$ cat config.mk
export PLATFORM = ihp-sg13g2
export DESIGN_NAME = fetch_stage
export DESIGN_NICKNAME = d
export VERILOG_FILES = /design/src/rtl/riscv_pkg.sv /design/src/rtl/pipe_reg_ifid.sv /design/src/rtl/fetch_stage.sv
export SDC_FILE = /design/constraint.sdc
export NUM_CORES = 1
export LEC_CHECK = 0
export BUFFER_PORTS_ARGS = -buffer_cell sg13g2_buf_2
export CORE_MARGIN = 24
export CORE_UTILIZATION = 53
export DETAILED_ROUTE_END_ITERATION = 8
export PLACE_DENSITY = 0.84
export SLEW_MARGIN = 30
export SYNTH_ARGS = -nofsm -noshare
export SYNTH_HDL_FRONTEND = slang
export SYNTH_SLANG_ARGS = --single-unit
$ cat constraint.sdc
create_clock -name clock -period 3.6 [get_ports clock]
set_input_delay 0.18 -clock clock [delete_from_list [all_inputs] [get_ports clock]]
set_output_delay 0.18 -clock clock [all_outputs]
set_load 0.05 [all_outputs]
$ cat src/rtl/riscv_pkg.sv
// Shared pipeline definitions: datapath width, bubble encoding, fetch FSM
// states and the IF/ID bundle reused by later pipeline registers.
package riscv_pkg;

    localparam int          XLEN         = 32;
    localparam logic [31:0] NOP_INST     = 32'h0000_0013;
    localparam logic [31:0] RESET_PC_DEF = 32'h0100_0000;

    typedef enum logic [0:0] {
        ST_RUN  = 1'b0,
        ST_HALT = 1'b1
    } fetch_state_e;

    typedef struct packed {
        logic            valid;
        logic [XLEN-1:0] pc;
        logic [XLEN-1:0] pc_plus4;
        logic [XLEN-1:0] inst;
    } ifid_t;

    // Bubble value: no real instruction, decode sees addi x0,x0,0.
    function automatic ifid_t ifid_bubble(input logic [XLEN-1:0] nop_word);
        ifid_t b;
        b.valid    = 1'b0;
        b.pc       = {XLEN{1'b0}};
        b.pc_plus4 = {XLEN{1'b0}};
        b.inst     = nop_word;
        return b;
    endfunction

endpackage

$ cat src/rtl/pipe_reg_ifid.sv
// IF/ID pipeline register with load / hold / flush controls.
// Flush turns the slot into a bubble but keeps the last pc fields.
module pipe_reg_ifid
    import riscv_pkg::*;
#(
    parameter logic [31:0] NOP_WORD = NOP_INST
) (
    input  logic  clock,
    input  logic  reset,
    input  logic  load_s,
    input  logic  flush_s,
    input  ifid_t d_s,
    output ifid_t q_r
);

    // Register update: flush has priority over load, otherwise hold.
    always_ff @(posedge clock or posedge reset) begin
        if (reset) begin
            q_r <= ifid_bubble(NOP_WORD);
        end else if (flush_s) begin
            q_r.valid <= 1'b0;
            q_r.inst  <= NOP_WORD;
        end else if (load_s) begin
            q_r <= d_s;
        end else begin
            q_r <= q_r;
        end
    end

endmodule

$ cat src/rtl/fetch_stage.sv
// IF stage: PC register, next-PC selection, run/halt FSM, fetch counter
// and the IF/ID register feeding decode.
module fetch_stage
    import riscv_pkg::*;
#(
    parameter logic [31:0] RESET_PC = RESET_PC_DEF,
    parameter logic [31:0] NOP_INST = riscv_pkg::NOP_INST
) (
    input  logic        clock,
    input  logic        reset,
    input  logic        stall,
    input  logic        redirect_valid,
    input  logic [31:0] redirect_pc,
    output logic [31:0] imem_addr,
    input  logic [31:0] imem_data,
    output logic        id_valid,
    output logic [31:0] id_pc,
    output logic [31:0] id_pc_plus4,
    output logic [31:0] id_inst,
    output logic        fetch_fault,
    output logic [31:0] fetch_count
);

    fetch_state_e state_r;
    fetch_state_e next_state_s;
    logic [31:0]  pc_r;
    logic [31:0]  pc_next_s;
    logic [31:0]  pc_plus4_s;
    logic [31:0]  fetch_count_r;
    logic [31:0]  count_next_s;
    logic         fetch_fault_r;
    logic         fault_next_s;
    logic         load_s;
    logic         flush_s;
    ifid_t        ifid_d_s;
    ifid_t        ifid_q_r;

    assign pc_plus4_s = pc_r + 32'd4;

    // Next-state, next-PC and IF/ID control; redirect outranks stall.
    always_comb begin
        next_state_s = state_r;
        pc_next_s    = pc_r;
        count_next_s = fetch_count_r;
        fault_next_s = fetch_fault_r;
        load_s       = 1'b0;
        flush_s      = 1'b0;
        case (state_r)
            ST_RUN: begin
                if (redirect_valid && (redirect_pc[1:0] != 2'b00)) begin
                    next_state_s = ST_HALT;
                    fault_next_s = 1'b1;
                    flush_s      = 1'b1;
                end else if (redirect_valid) begin
                    pc_next_s = redirect_pc;
                    flush_s   = 1'b1;
                end else if (stall) begin
                    pc_next_s = pc_r;
                end else begin
                    pc_next_s    = pc_plus4_s;
                    load_s       = 1'b1;
                    count_next_s = fetch_count_r + 32'd1;
                end
            end
            ST_HALT: begin
                next_state_s = ST_HALT;
            end
            default: begin
                // Corrupted state encoding: freeze and flag rather than fetch.
                next_state_s = ST_HALT;
                fault_next_s = 1'b1;
                flush_s      = 1'b1;
            end
        endcase
    end

    // Bundle presented to IF/ID on a normal fetch.
    always_comb begin
        ifid_d_s.valid    = 1'b1;
        ifid_d_s.pc       = pc_r;
        ifid_d_s.pc_plus4 = pc_plus4_s;
        ifid_d_s.inst     = imem_data;
    end

    // PC, FSM, fault flag and counter state.
    always_ff @(posedge clock or posedge reset) begin
        if (reset) begin
            state_r       <= ST_RUN;
            pc_r          <= RESET_PC;
            fetch_count_r <= 32'd0;
            fetch_fault_r <= 1'b0;
        end else begin
            state_r       <= next_state_s;
            pc_r          <= pc_next_s;
            fetch_count_r <= count_next_s;
            fetch_fault_r <= fault_next_s;
        end
    end

    pipe_reg_ifid #(
        .NOP_WORD (NOP_INST)
    ) u_ifid (
        .clock   (clock),
        .reset   (reset),
        .load_s  (load_s),
        .flush_s (flush_s),
        .d_s     (ifid_d_s),
        .q_r     (ifid_q_r)
    );

    assign imem_addr   = pc_r;
    assign id_valid    = ifid_q_r.valid;
    assign id_pc       = ifid_q_r.pc;
    assign id_pc_plus4 = ifid_q_r.pc_plus4;
    assign id_inst     = ifid_q_r.inst;
    assign fetch_fault = fetch_fault_r;
    assign fetch_count = fetch_count_r;

endmodule

After elaboration in Yosys (flattened, before gate mapping)
Cells that the tools add are included.
Cells by class
  add/subtract/negate cells: 2
  multiply operators: 0
  divide/modulo/power cells: 0
  $lt $le $gt $ge: 0
  eq/ne operators: 1
  shifts and indexed selects: 0
  muxes and demuxes: 14
  bitwise operators: 5
  reduce and logical (&&, ||, !) cells: 7
Operators by type and width (count)
  2-to-1 mux 97 bit: 1
  2-to-1 mux 32 bit: 3
  adder 32 x 1 -> 32 bit, second input constant: 1
  adder 32 x 3 -> 32 bit, second input constant: 1
  2-to-1 mux 1 bit: 9
  inverter 1 bit: 5
  AND reduction 2 bit: 2
  AND reduction 4 bit: 1
  nonzero test 2 bit: 2
  AND reduction 3 bit: 1
  != test 2 x 1 -> 1 bit, second input constant: 1
  one-hot mux 1 bit (2 select lines): 1
  logical AND 1 bit: 1
Storage, ports and cells
  flip-flop bits (word level): 163
  bits in latches: 0
  bits in writable memories: 0
  memory bits (read-only): 0
  logic and storage cells: 37
  memories: 0

Longest topological paths before layout
Gate-level depths: netlist of the first run.
  depth in word-level cells: 6
  gate-level depth with buffers: 8
  gate-level depth less buffers: 5

Modules after synthesis
From an unflattened synthesis of the first run, not the netlist that was laid out.
Second synthesis, totals
  cell total of the unflattened synthesis: 711
  area total of the unflattened synthesis: 14144.5 um^2
By module, submodules not included
  pipe_reg_ifid: instances 1, cells each 283, area each 7192.3 um^2, sequential area each 4751.9 um^2
  fetch_stage: instances 1, cells each 428, area each 6952.2 um^2, sequential area each 3233.3 um^2

Worst setup path before layout of the first run
OpenSTA, ideal clock, no wires.
  path type: register -> register
  start: register pc_r[4], in the netlist imem_addr[4]
  end: register u_ifid.q_r[63] (netlist bit)
  arrival time: 1.397 ns
  required time: 3.471 ns
  slack: 2.075 ns
  stages on the path, launching flop included: 9
  path buffers: 3
  cell sequence: dfrbpq_1 > buf_4 > nand4_1 > buf_4 > nor4_2 > buf_4 > nand3_1 > xor2_1 > o21ai_1
On the way
  longest elaborated chain between the ends: 1
Ends and longest elaborated chain
  start: declaration: RTL line fetch_stage.sv:26  | logic [31:0] pc_r;
  start signal: assignment: RTL line fetch_stage.sv:94  | pc_r <= pc_next_s;
  adder 32 x 3 -> 32 bit: RTL line fetch_stage.sv:38  | assign pc_plus4_s = pc_r + 32'd4;
  end signal: assignment: RTL line pipe_reg_ifid.sv:19  | q_r <= ifid_bubble(NOP_WORD);
  end signal: assignment: RTL line pipe_reg_ifid.sv:24  | q_r <= d_s;
  end signal: assignment: RTL line pipe_reg_ifid.sv:26  | q_r <= q_r;
  end: declaration: RTL line pipe_reg_ifid.sv:13  | output ifid_t q_r
No other way between the ends.
A chain may end at the register's enable or synchronous reset.

Worst setup path after layout of the first run
  start: register pc_r[5], in the netlist imem_addr[5]
  end: register u_ifid.q_r[61] (netlist bit)
Same word-level chain as after synthesis.

==> results of run 1 <==
worst min-delay path by stage:
| stage | start | endpoint | slack (ns) | cells past startpoint |
|---|---|---|---|---|
| floorplan | imem_data[0] | u_ifid.q_r[0]$_DFFE_PP1P_ | 0.26 | 1 |
| global placement | u_ifid.q_r[51]$_DFFE_PP0P_ | u_ifid.q_r[51]$_DFFE_PP0P_ | 0.27 | 2 |
| detailed placement | u_ifid.q_r[96]$_DFFE_PP0P_ | u_ifid.q_r[96]$_DFFE_PP0P_ | 0.27 | 2 |
| CTS | imem_data[23] | u_ifid.q_r[23]$_DFFE_PP0P_ | 0.00005 | 3 |
| global route | redirect_pc[21] | imem_addr[21]$_DFFE_PP0P_ | 0.002 | 3 |
| finish | imem_data[23] | u_ifid.q_r[23]$_DFFE_PP0P_ | 0.02 | 3 |
area by class of cell:
class,count,area share
clock buffer,49,0.0857
sequential,161,0.449
timing repair buffer,342,0.183
inverter,56,0.0174
multi-input combinational,450,0.264
clock inverter,1,0.000310
metrics by stage:
| step | cells | instance area, sq um | total power (uW) |
|---|---|---|---|
| detailed placement | 975 | 15500 | 2670 |
| CTS | 1059 | 17600 | 4580 |
| finish | 1059 | 17600 | 4570 |
| global placement | 975 | 15500 | 2670 |
| floorplan | 729 | 13400 | 2600 |
| global route | 1059 | 17600 | 4680 |
kinds of logic (layout without fill, tap and decap cells):
kind of cell	count (synthesis)	count (layout)	synth area share
simple gates	247	247	0.167
flops	161	161	0.589
compound gates	129	129	0.0945
buf+inv	118	448	0.0644
xor+xnor	56	56	0.0607
mux	18	18	0.0244
synth_stat cells (all sizes together):
cell / count / share of area
and4: 4 / 0.0043
nor3: 13 / 0.0088
nor2b: 1 / 0.00068
nand3: 51 / 0.035
nand2b: 7 / 0.0047
xor2: 18 / 0.020
buf: 62 / 0.042
nor4: 8 / 0.0098
or4: 2 / 0.0022
nand4: 28 / 0.023
dfrbpq: 161 / 0.59
o21ai: 66 / 0.045
and3: 7 / 0.0066
nand3b: 4 / 0.0038
inv: 56 / 0.023
xnor2: 38 / 0.041
or3: 4 / 0.0038
and2: 6 / 0.0041
a21oi: 19 / 0.013
nand2: 83 / 0.045
a22oi: 38 / 0.031
a21o: 3 / 0.0028
mux2: 18 / 0.024
nor2: 28 / 0.015
or2: 1 / 0.00068
a221oi: 3 / 0.0033
state kept, by name, indices dropped and copies added (netlist names):
| name | count |
|---|---|
| fetch_count | 32 |
| fetch_fault | 1 |
| imem_addr | 32 |
| state_r | 1 |
| u_ifid.q_r | 95 |
critical path, delay by kind of cell (launching register included):
kind            cells  cell delay (ns)
compound gates      1             0.09
xor+xnor            1             0.15
buf+inv             1             0.25
flops               1             0.26
simple gates        3             1.01
repair_timing:
item / CTS / global route
resized for setup: 0 / 0
endpoints found under the hold margin: 34 / 0
hold buffers: 34 / 0
layer usage:
layer | share of wire | routed length [um]
Metal5 | 0.00021 | 7
Metal2 | 0.51 | 16700
Metal4 | 0.046 | 1490
Metal3 | 0.44 | 14400
power by group:
part | internal [uW] | switching [uW]
clock network | 1320 | 578
registers | 2440 | 16.6
logic | 77.7 | 138
==> results.cfg, run 1 <==
[final_layout]
mostFrequentLayoutCell = buf_2
fillCellCount = 1013
num-nets-final = 1128
register_area_sq_um = 7890
final_util = 0.713
syn_to_final_growth_pct = 31.1
diodes = 0
drive_gt1_frac = 0.267
multi_input_comb_area_sq_um = 4640
final_cell_mix = buf_2, dfrbpq_1, nand2_1, buf_1, o21ai_1

[detailed_routing]
antenna_left = 0
drt-initial-drc-count = 394
drt_first_pass_iters = 5
num_vias = 6534
vias_per_cell = 6.17
wl_per_cell_um = 30.8
drc = 0
drt_wl_total_mm = 32.6

[timing]
period_share = 0.527
fin_setup_tns_ns = 0
hold_viol = 0
finalSetupViolations = 0
layout_setup_ws_ns = 1.70
clock_skew_ns = 0.00588
fin_crit_ns = 1.90
rsz0062_at_grt = false
fmax_mhz = 527
drv_slew = 0
timing.hold.ws_ns = 0.0184
slew_headroom = 0.780
tightest_slew_ns = 0.551
drv_fanout = 1

[worst_setup_path]
setup.worst_path.end = u_ifid.q_r[61]$_DFFE_PP0P_
slowest_delay_ns = 0.43
r2r_end = u_ifid.q_r[61]$_DFFE_PP0P_
cp_data_arrival_time_ns = 2.13
crit_chain = nand4_1 > nor4_2 > buf_1 > nand3_1 > xor2_1 > o21ai_1
worstRegToRegCells = 6
endpoint_kind = flip-flop
required_ns = 3.84
cp-startpoint = imem_addr[5]$_DFFE_PP0P_
startpoint_type = flip-flop
critical_path_class = flip-flop to flip-flop
cp_max_fo = 8
rrSetupSlack_ns = 1.70
r2r_start = imem_addr[5]$_DFFE_PP0P_
slowest_stage = nor4_2

[logic_synthesis]
ys_seq_area_frac = 0.589
yosys_warnings = 1
synth_fp_nets = 797
syn_area_sq_um = 13400
netlist-cell-type-count = 30
synthCells = 729
ys_ff_latch = 161
syn_avg_cell_area_sq_um = 18.4

[die]
coreArea_sq_um = 24600
taps = 0
die_w_um = 207
std_cell_rows = 41
num_io_pins = 230
die_h_um = 207
start_util = 0.544
die_area_sq_um = 42800

[grt]
grt_max_degree = 17
antenna_found_initial = 0
grt_overflow = 0
grt.metal4_usage = 0.00580
grt_pass1_vias = 6661
metal2_usage = 0.252
grt_pass1_wl_mm = 48.7
top_usage_layer = Metal2
grt_use_metal3 = 0.158
grt_usage = 0.101

[run]
cap_viol_max_count = 0

[clock_tree]
cts_sinks = 161
clkTransAtPathRegs_ns = 0.03
cts_root_buf = buf_8
cts_tree = done
cts_buffer_depth = 3
cts_buffers = 49
h-tree-depth = 5
clock_latency_ns = 0.37
cts_setup_buffers = 0

[placement]
place_congestion = 0.563
place_hpwl_mm = 24.9
portBuffers = 229
pre_cts_ws_ns = 1.73

[power]
p_per_area_nw_per_um2 = 260
p_leak_uw = 0.599
max-vdd-ir-drop_mv = 2.24

[worst_hold_path]
hp-class = input port to flip-flop

[run_status]
status = complete, but fails checks
violations = max-fanout violations
(Power assumes the default switching activity.)
==> run 2: changes to the inputs <==
--- a/config.mk
+++ b/config.mk
@@ -5,9 +5,10 @@
 export SDC_FILE = /design/constraint.sdc
 export NUM_CORES = 1
 export LEC_CHECK = 0
+export ABC_AREA = 1
 export BUFFER_PORTS_ARGS = -buffer_cell sg13g2_buf_2
 export CORE_MARGIN = 24
-export CORE_UTILIZATION = 53
+export CORE_UTILIZATION = 52
 export DETAILED_ROUTE_END_ITERATION = 8
 export PLACE_DENSITY = 0.84
 export SLEW_MARGIN = 30
==> constraint.sdc (replaced) <==
create_clock -name clock -period 1.9 [get_ports clock]
set_input_delay 0.095 -clock clock [delete_from_list [all_inputs] [get_ports clock]]
set_output_delay 0.095 -clock clock [all_outputs]
set_load 0.05 [all_outputs]
==> run 2 against run 1 <==
  * The flow finishes with violations (max-fanout violations, negative setup slack)
  * Largest power group unchanged
  * Critical endpoint is now u_ifid.q_r[62]$_DFFE_PP0P_
  * Critical path depth is 9 higher
  * Largest cell class unchanged
  * Sequential share of layout area fell by 1.1 points
  * First-iteration DRC count up 10%
  * Worst hold slack about the same
  * Routed wire length is 8.9% higher
  * Clock skew grew 0.0031 ns
  * Total power is 100% higher
==> results.cfg, run 2 <==
[worst_setup_path]
worstRegToRegCells = 15
required_ns = 2.15
rrSetupSlack_ns = -0.12
startpoint_type = flip-flop
path_delay_family = simple AND/OR/NAND/NOR gates
path_buf_inv = 2
slowest_stage = dfrbpq_2
critical_path_class = flip-flop to flip-flop
r2r_start = imem_addr[3]$_DFFE_PP0P_
endpoint_kind = flip-flop
crit_chain = nand2_2 > nor3_2 > nand4_1 > buf_2 > nor3_2 > nand4_1 > nor3_2 > nand4_1 > nor3_2 > nand3_1 > nor3_2 > buf_8 > nand3_1 > nand3_1 > nor2b_2
cp_common_cell = nor3_2
cp_data_arrival_time_ns = 2.26
slowest_delay_ns = 0.19
cp_max_fo = 6
r2r_end = u_ifid.q_r[62]$_DFFE_PP0P_

[logic_synthesis]
ys_seq_area_frac = 0.613
syn_area_sq_um = 12900
ys_ff_latch = 161
synth_fp_nets = 795
synth.most_common_cell = dfrbpq_1
yosys-top-cells-area = dfrbpq_1, o21ai_1, nand2_1, inv_1, xnor2_1
syn_avg_cell_area_sq_um = 17.7
yosys_warnings = 1
yosys-top-cells-count = dfrbpq_1, o21ai_1, nand2_1, inv_1, a21oi_1
synthCells = 727
yosys.area.top_type = dfrbpq_1
dominantRegCellSynth = dfrbpq_1
netlist-cell-type-count = 24
synth_top_area_frac = 0.613

[timing]
fmax_mhz = 496
tightest_slew_ns = 0.289
drv_fanout = 1
layout_setup_ws_ns = -0.118
rsz0062_at_grt = true
slew_headroom = 0.885
hold_viol = 0
drv_slew = 0
clock_skew_ns = 0.00895
period_share = 1.06
fin_crit_ns = 2.02
finalSetupViolations = 13

[worst_hold_path]
hp-class = input port to asynchronous set/reset pin

[power]
clkPwrFrac = 0.396
p_switching_uw = 1690
combPwrFrac = 0.084
seq_power_share = 0.520
intPower_uw = 7440
switching_share = 0.185
max-vdd-ir-drop_mv = 18.4
p_leak_uw = 0.527
p_per_area_nw_per_um2 = 507

[grt]
grt_max_degree = 17
grt_overflow = 0
grt_pass1_vias = 6861
antenna_found_initial = 0
grt_pass1_wl_mm = 51.8
grt_usage = 0.110

[detailed_routing]
antenna_left = 0
wl_per_cell_um = 31.3
drt_wl_total_mm = 35.5
num_vias = 6718
drc = 0
vias_per_cell = 5.93
drt-initial-drc-count = 434
drt_first_pass_iters = 5

[clock_tree]
clock_latency_ns = 0.37
cts_buffers = 49
cts_root_buf = buf_8
cts_tree = done
cts_buffer_depth = 3
cts_sinks = 161
h-tree-depth = 5
clkTransAtPathRegs_ns = 0.03

[placement]
place_area_sq_um = 15400
portBuffers = 229
place_congestion = 0.614
place_hpwl_mm = 24.9

[final_layout]
diodes = 0
mostFrequentLayoutCell = buf_2
fillCellCount = 920
fin_area_sq_um = 18000
largest-register = u_ifid.q_r
final_cell_mix = buf_2, dfrbpq_1, o21ai_1, nand2_1, inv_1
num-nets-final = 1202
final_util = 0.759
syn_to_final_growth_pct = 40.0
largest_reg_flops = 95
drive_gt1_frac = 0.280

[die]
die_area_sq_um = 42100
die_h_um = 205
coreArea_sq_um = 23700
std_cell_rows = 40
taps = 0
start_util = 0.542
num_io_pins = 230
die_w_um = 205

[run_status]
status = complete, but fails checks
violations = max-fanout violations, negative setup slack

[run]
cap_viol_max_count = 0
## run 2: changes by cell type after synthesis, sizes merged, moves of 5 or more
cell	delta
a21oi	+22
a22oi	-30
and3	-7
buf	-26
inv	+46
nand2	+23
nand3	-31
nand4	-21
nor2	+5
nor2b	+11
nor4	-5
o21ai	+42
xor2	-5
## run 2: worst max-delay path by stage
stage	start	to	slack, ns	depth (start not counted)
2_1_floorplan	imem_addr[2]$_DFFE_PP0P_	imem_addr[29]$_DFFE_PP0P_	-0.49	15
6_report	imem_addr[3]$_DFFE_PP0P_	u_ifid.q_r[62]$_DFFE_PP0P_	-0.12	15
3_5_place_dp	imem_addr[3]$_DFFE_PP0P_	u_ifid.q_r[62]$_DFFE_PP0P_	-0.12	14
5_1_grt	imem_addr[3]$_DFFE_PP0P_	u_ifid.q_r[62]$_DFFE_PP0P_	-0.31	15
4_1_cts	imem_addr[3]$_DFFE_PP0P_	u_ifid.q_r[62]$_DFFE_PP0P_	-0.10	15
3_3_place_gp	imem_addr[3]$_DFFE_PP0P_	imem_addr[30]$_DFFE_PP0P_	-0.01	16
## run 2: kinds of logic (layout without fill, tap and decap cells)
group,after synthesis,count (layout),synth area share
multiplexers,19,19,0.0270
AO/OA/AOI/OAI,160,160,0.115
AND/OR/NAND/NOR,202,202,0.127
flip-flops,161,161,0.613
XOR/XNOR,47,47,0.0531
buffers and inverters,138,544,0.0643
## run 2: power groups by stage
stage | sequential [uW] | combinational (uW) | clock, uW
5_1_grt | 4750 | 818 | 3790
6_report | 4740 | 768 | 3610
3_5_place_dp | 4770 | 665 | 0
3_3_place_gp | 4770 | 657 | 0
2_1_floorplan | 4980 | 207 | 0
4_1_cts | 4740 | 749 | 3620
## run 2: metal layers
| layer | wire (um) | global-route usage | up-vias | share of wire |
|---|---|---|---|---|
| Metal2 | 18100 | 0.273 | 3208 | 0.51 |
| Metal4 | 1850 | 0.0109 | 2 | 0.052 |
| Metal3 | 15500 | 0.169 | 209 | 0.44 |
| Metal5 | 5 | 0 | - | 0.00014 |
| Metal1 | - | - | 3299 | - |
## run 2: repair_timing
action,CTS,global route
hold endpoints to repair,56,0
endpoints found under the setup margin,17,26
setup buffers,5,12
pin swaps,3,11
resized for setup,2,17
hold buffers,58,0
## run 2: layout make-up
class	instances	area, sq um	area share
Sequential cell	161	7890	0.438
Multi-Input combinational cell	428	4220	0.235
Timing Repair Buffer	392	3820	0.212
Clock buffer	49	1500	0.0835
Inverter	102	564	0.0313
Clock inverter	1	5.44	0.000302
## run 2: metrics by stage
stage / setup TNS [ns] / total power, uW / worst slack [ns] / hold WS (ns) / cells
2_1_floorplan: -5.92 / 5190 / -0.487 / 0.176 / 727
3_3_place_gp: -0.0299 / 5420 / -0.0104 / 0.239 / 1010
3_5_place_dp: -0.925 / 5440 / -0.121 / 0.238 / 1010
4_1_cts: -0.677 / 9110 / -0.101 / 0.00323 / 1123
5_1_grt: -4.05 / 9360 / -0.305 / 0.000343 / 1133
6_report: -1.07 / 9130 / -0.118 / 0.0183 / 1133
==> run 3: changes to the inputs <==
--- a/config.mk
+++ b/config.mk
@@ -11,7 +11,7 @@
 export CORE_UTILIZATION = 52
 export DETAILED_ROUTE_END_ITERATION = 8
 export PLACE_DENSITY = 0.84
-export SLEW_MARGIN = 30
+export SETUP_SLACK_MARGIN = 0.3
 export SYNTH_ARGS = -nofsm -noshare
 export SYNTH_HDL_FRONTEND = slang
 export SYNTH_SLANG_ARGS = --single-unit
==> constraint.sdc (replaced) <==
create_clock -name clock -period 2.1 [get_ports clock]
set_input_delay 0.105 -clock clock [delete_from_list [all_inputs] [get_ports clock]]
set_output_delay 0.105 -clock clock [all_outputs]
set_load 0.05 [all_outputs]
==> run 3 against run 2 <==
  * Register-to-register slack gained 0.10 ns
  * First-iteration DRC count is 0.69% higher
  * The run still ends with max-fanout violations, negative setup slack unresolved
  * Total power is 9.6% lower
==> results.cfg, run 3 (synthesis gave the netlist of run 2 again) <==
[worst_setup_path]
critical_path_class = flip-flop to flip-flop
r2r_end = u_ifid.q_r[62]$_DFFE_PP0P_
required_ns = 2.35
cp-startpoint = imem_addr[3]$_DFFE_PP0P_
slowest_stage = dfrbpq_1
cp_common_cell = nor3_2
cp_max_fo = 6
r2r_start = imem_addr[3]$_DFFE_PP0P_
startpoint_type = flip-flop
slowest_delay_ns = 0.18
rrSetupSlack_ns = -0.02
crit_chain = nand2_2 > nor3_2 > nand4_1 > buf_2 > nor3_2 > nand4_1 > buf_2 > nor3_2 > nand4_1 > nor3_2 > nand3_1 > nor3_2 > buf_8 > nand3_1 > nand3_1 > nor2b_1
endpoint_kind = flip-flop
setup.worst_path.end = u_ifid.q_r[62]$_DFFE_PP0P_
cp_data_arrival_time_ns = 2.36
worstRegToRegCells = 16

[placement]
place_area_sq_um = 15300
place_hpwl_mm = 24.2
portBuffers = 229
pre_cts_ws_ns = -0.0550
place_congestion = 0.584

[detailed_routing]
metal3_length_mm = 15.1
drt_wl_total_mm = 34.5
vias_per_cell = 5.88
metal2Wirelength_mm = 18.0
drt_first_pass_iters = 5
drt-initial-drc-count = 437
top_layer = Metal5
drc = 0
num_vias = 6613
wl_metal4_mm = 1.37
antenna_left = 0
wl_per_cell_um = 30.7

[final_layout]
num-nets-final = 1194
syn_to_final_growth_pct = 39.6
diodes = 0
largest-register = u_ifid.q_r
largest_reg_flops = 95
mostFrequentLayoutCell = buf_2
final_cell_mix = buf_2, dfrbpq_1, o21ai_1, inv_1, nand2_1
drive_gt1_frac = 0.298
fillCellCount = 979
fin_area_sq_um = 17900

[clock_tree]
clock_latency_ns = 0.37
clkTransAtPathRegs_ns = 0.03
cts_buffers = 49
cts_sinks = 161
h-tree-depth = 5
cts_buffer_depth = 3
cts_root_buf = buf_8
cts_tree = done

[die]
coreArea_sq_um = 23700
die_w_um = 205
taps = 0
die_h_um = 205
die_area_sq_um = 42100
start_util = 0.542
std_cell_rows = 40
num_io_pins = 230

[timing]
hold_viol = 0
period_share = 1.01
drv_fanout = 1
fmax_mhz = 472
tightest_slew_ns = 0.283
rsz0062_at_grt = true
fin_setup_tns_ns = -0.0181
finalSetupViolations = 1
slew_headroom = 0.887
drv_slew = 0
clock_skew_ns = 0.0103
layout_setup_ws_ns = -0.0181
fin_crit_ns = 2.12

[run_status]
violations = max-fanout violations, negative setup slack
status = complete, but fails checks

[power]
p_per_area_nw_per_um2 = 460
combPwrFrac = 0.082
max-vdd-ir-drop_mv = 13.9
p_switching_uw = 1530
clkPwrFrac = 0.398
switching_share = 0.185
intPower_uw = 6720
seq_power_share = 0.520
p_leak_uw = 0.518

[worst_hold_path]
hp-class = input port to flip-flop

[grt]
grt_pass1_wl_mm = 50.3
grt_usage = 0.106
antenna_found_initial = 0
grt_max_degree = 17
grt_pass1_vias = 6743
grt_overflow = 0

[run]
cap_viol_max_count = 0
run 3: cell count changes in the layout (fill, tap and decap cells not counted), sizes merged:
cell	before	now
dlygate4sd3	58	52
buf	383	381
run 3: repair_timing:
action | 4_1_cts | 5_1_grt
gates resized for setup | 12 | 16
endpoints found under the setup margin | 21 | 31
setup buffers | 12 | 14
hold endpoints to repair | 52 | 0
hold buffers | 52 | 0
pin swaps | 3 | 18
gates cloned | 0 | 0
run 3: worst max-delay path: cells and delay by family (launching register included):
kind | cells | cell delay [ns]
simple gates | 13 | 1.47
buf+inv | 3 | 0.33
flops | 1 | 0.18
run 3: how the worst min path moves through the flow:
stage | startpoint | to | slack, ns | depth (start not counted)
6_report | redirect_pc[16] | imem_addr[16]$_DFFE_PP0P_ | 0.02 | 5
5_1_grt | redirect_pc[19] | imem_addr[19]$_DFFE_PP0P_ | 0.006 | 5
4_1_cts | redirect_pc[15] | imem_addr[15]$_DFFE_PP0P_ | 0.002 | 5
3_5_place_dp | imem_data[0] | u_ifid.q_r[0]$_DFFE_PP1P_ | 0.26 | 2
3_3_place_gp | imem_data[1] | u_ifid.q_r[1]$_DFFE_PP1P_ | 0.25 | 2
2_1_floorplan | imem_data[0] | u_ifid.q_r[0]$_DFFE_PP1P_ | 0.19 | 1
run 3: final cells by class:
class,instances,area (sq um),share of cell area
clock inverters,1,5.44,0.000303
repair buffers,384,3710,0.207
multi-input cells,428,4250,0.237
clock buffers,49,1500,0.0838
inverters,102,575,0.0320
flip-flops and latches,161,7900,0.440
run 3: per-layer routing:
| metal | global-route usage | up-vias |
|---|---|---|
| Metal1 | - | 3280 |
| Metal2 | 0.265 | 3114 |
| Metal3 | 0.167 | 214 |
| Metal4 | 0.00345 | 5 |
| Metal5 | 0 | - |
run 3: power groups by stage:
stage,Combinational [uW],Clock [uW],Sequential (uW)
global placement,591,0,4310
detailed placement,595,0,4320
global route,720,3430,4300
CTS,662,3280,4290
finish,679,3280,4290
floorplan,187,0,4510
run 3: per-stage QoR:
stage                util  instances  power (uW)  hold WS, ns
CTS                 0.750       1111        8230      0.00246
detailed placement  0.645        997        4910        0.256
global placement    0.645        997        4900        0.248
floorplan               -        727        4690        0.186
global route        0.756       1125        8450      0.00638
finish              0.756       1125        8250       0.0161
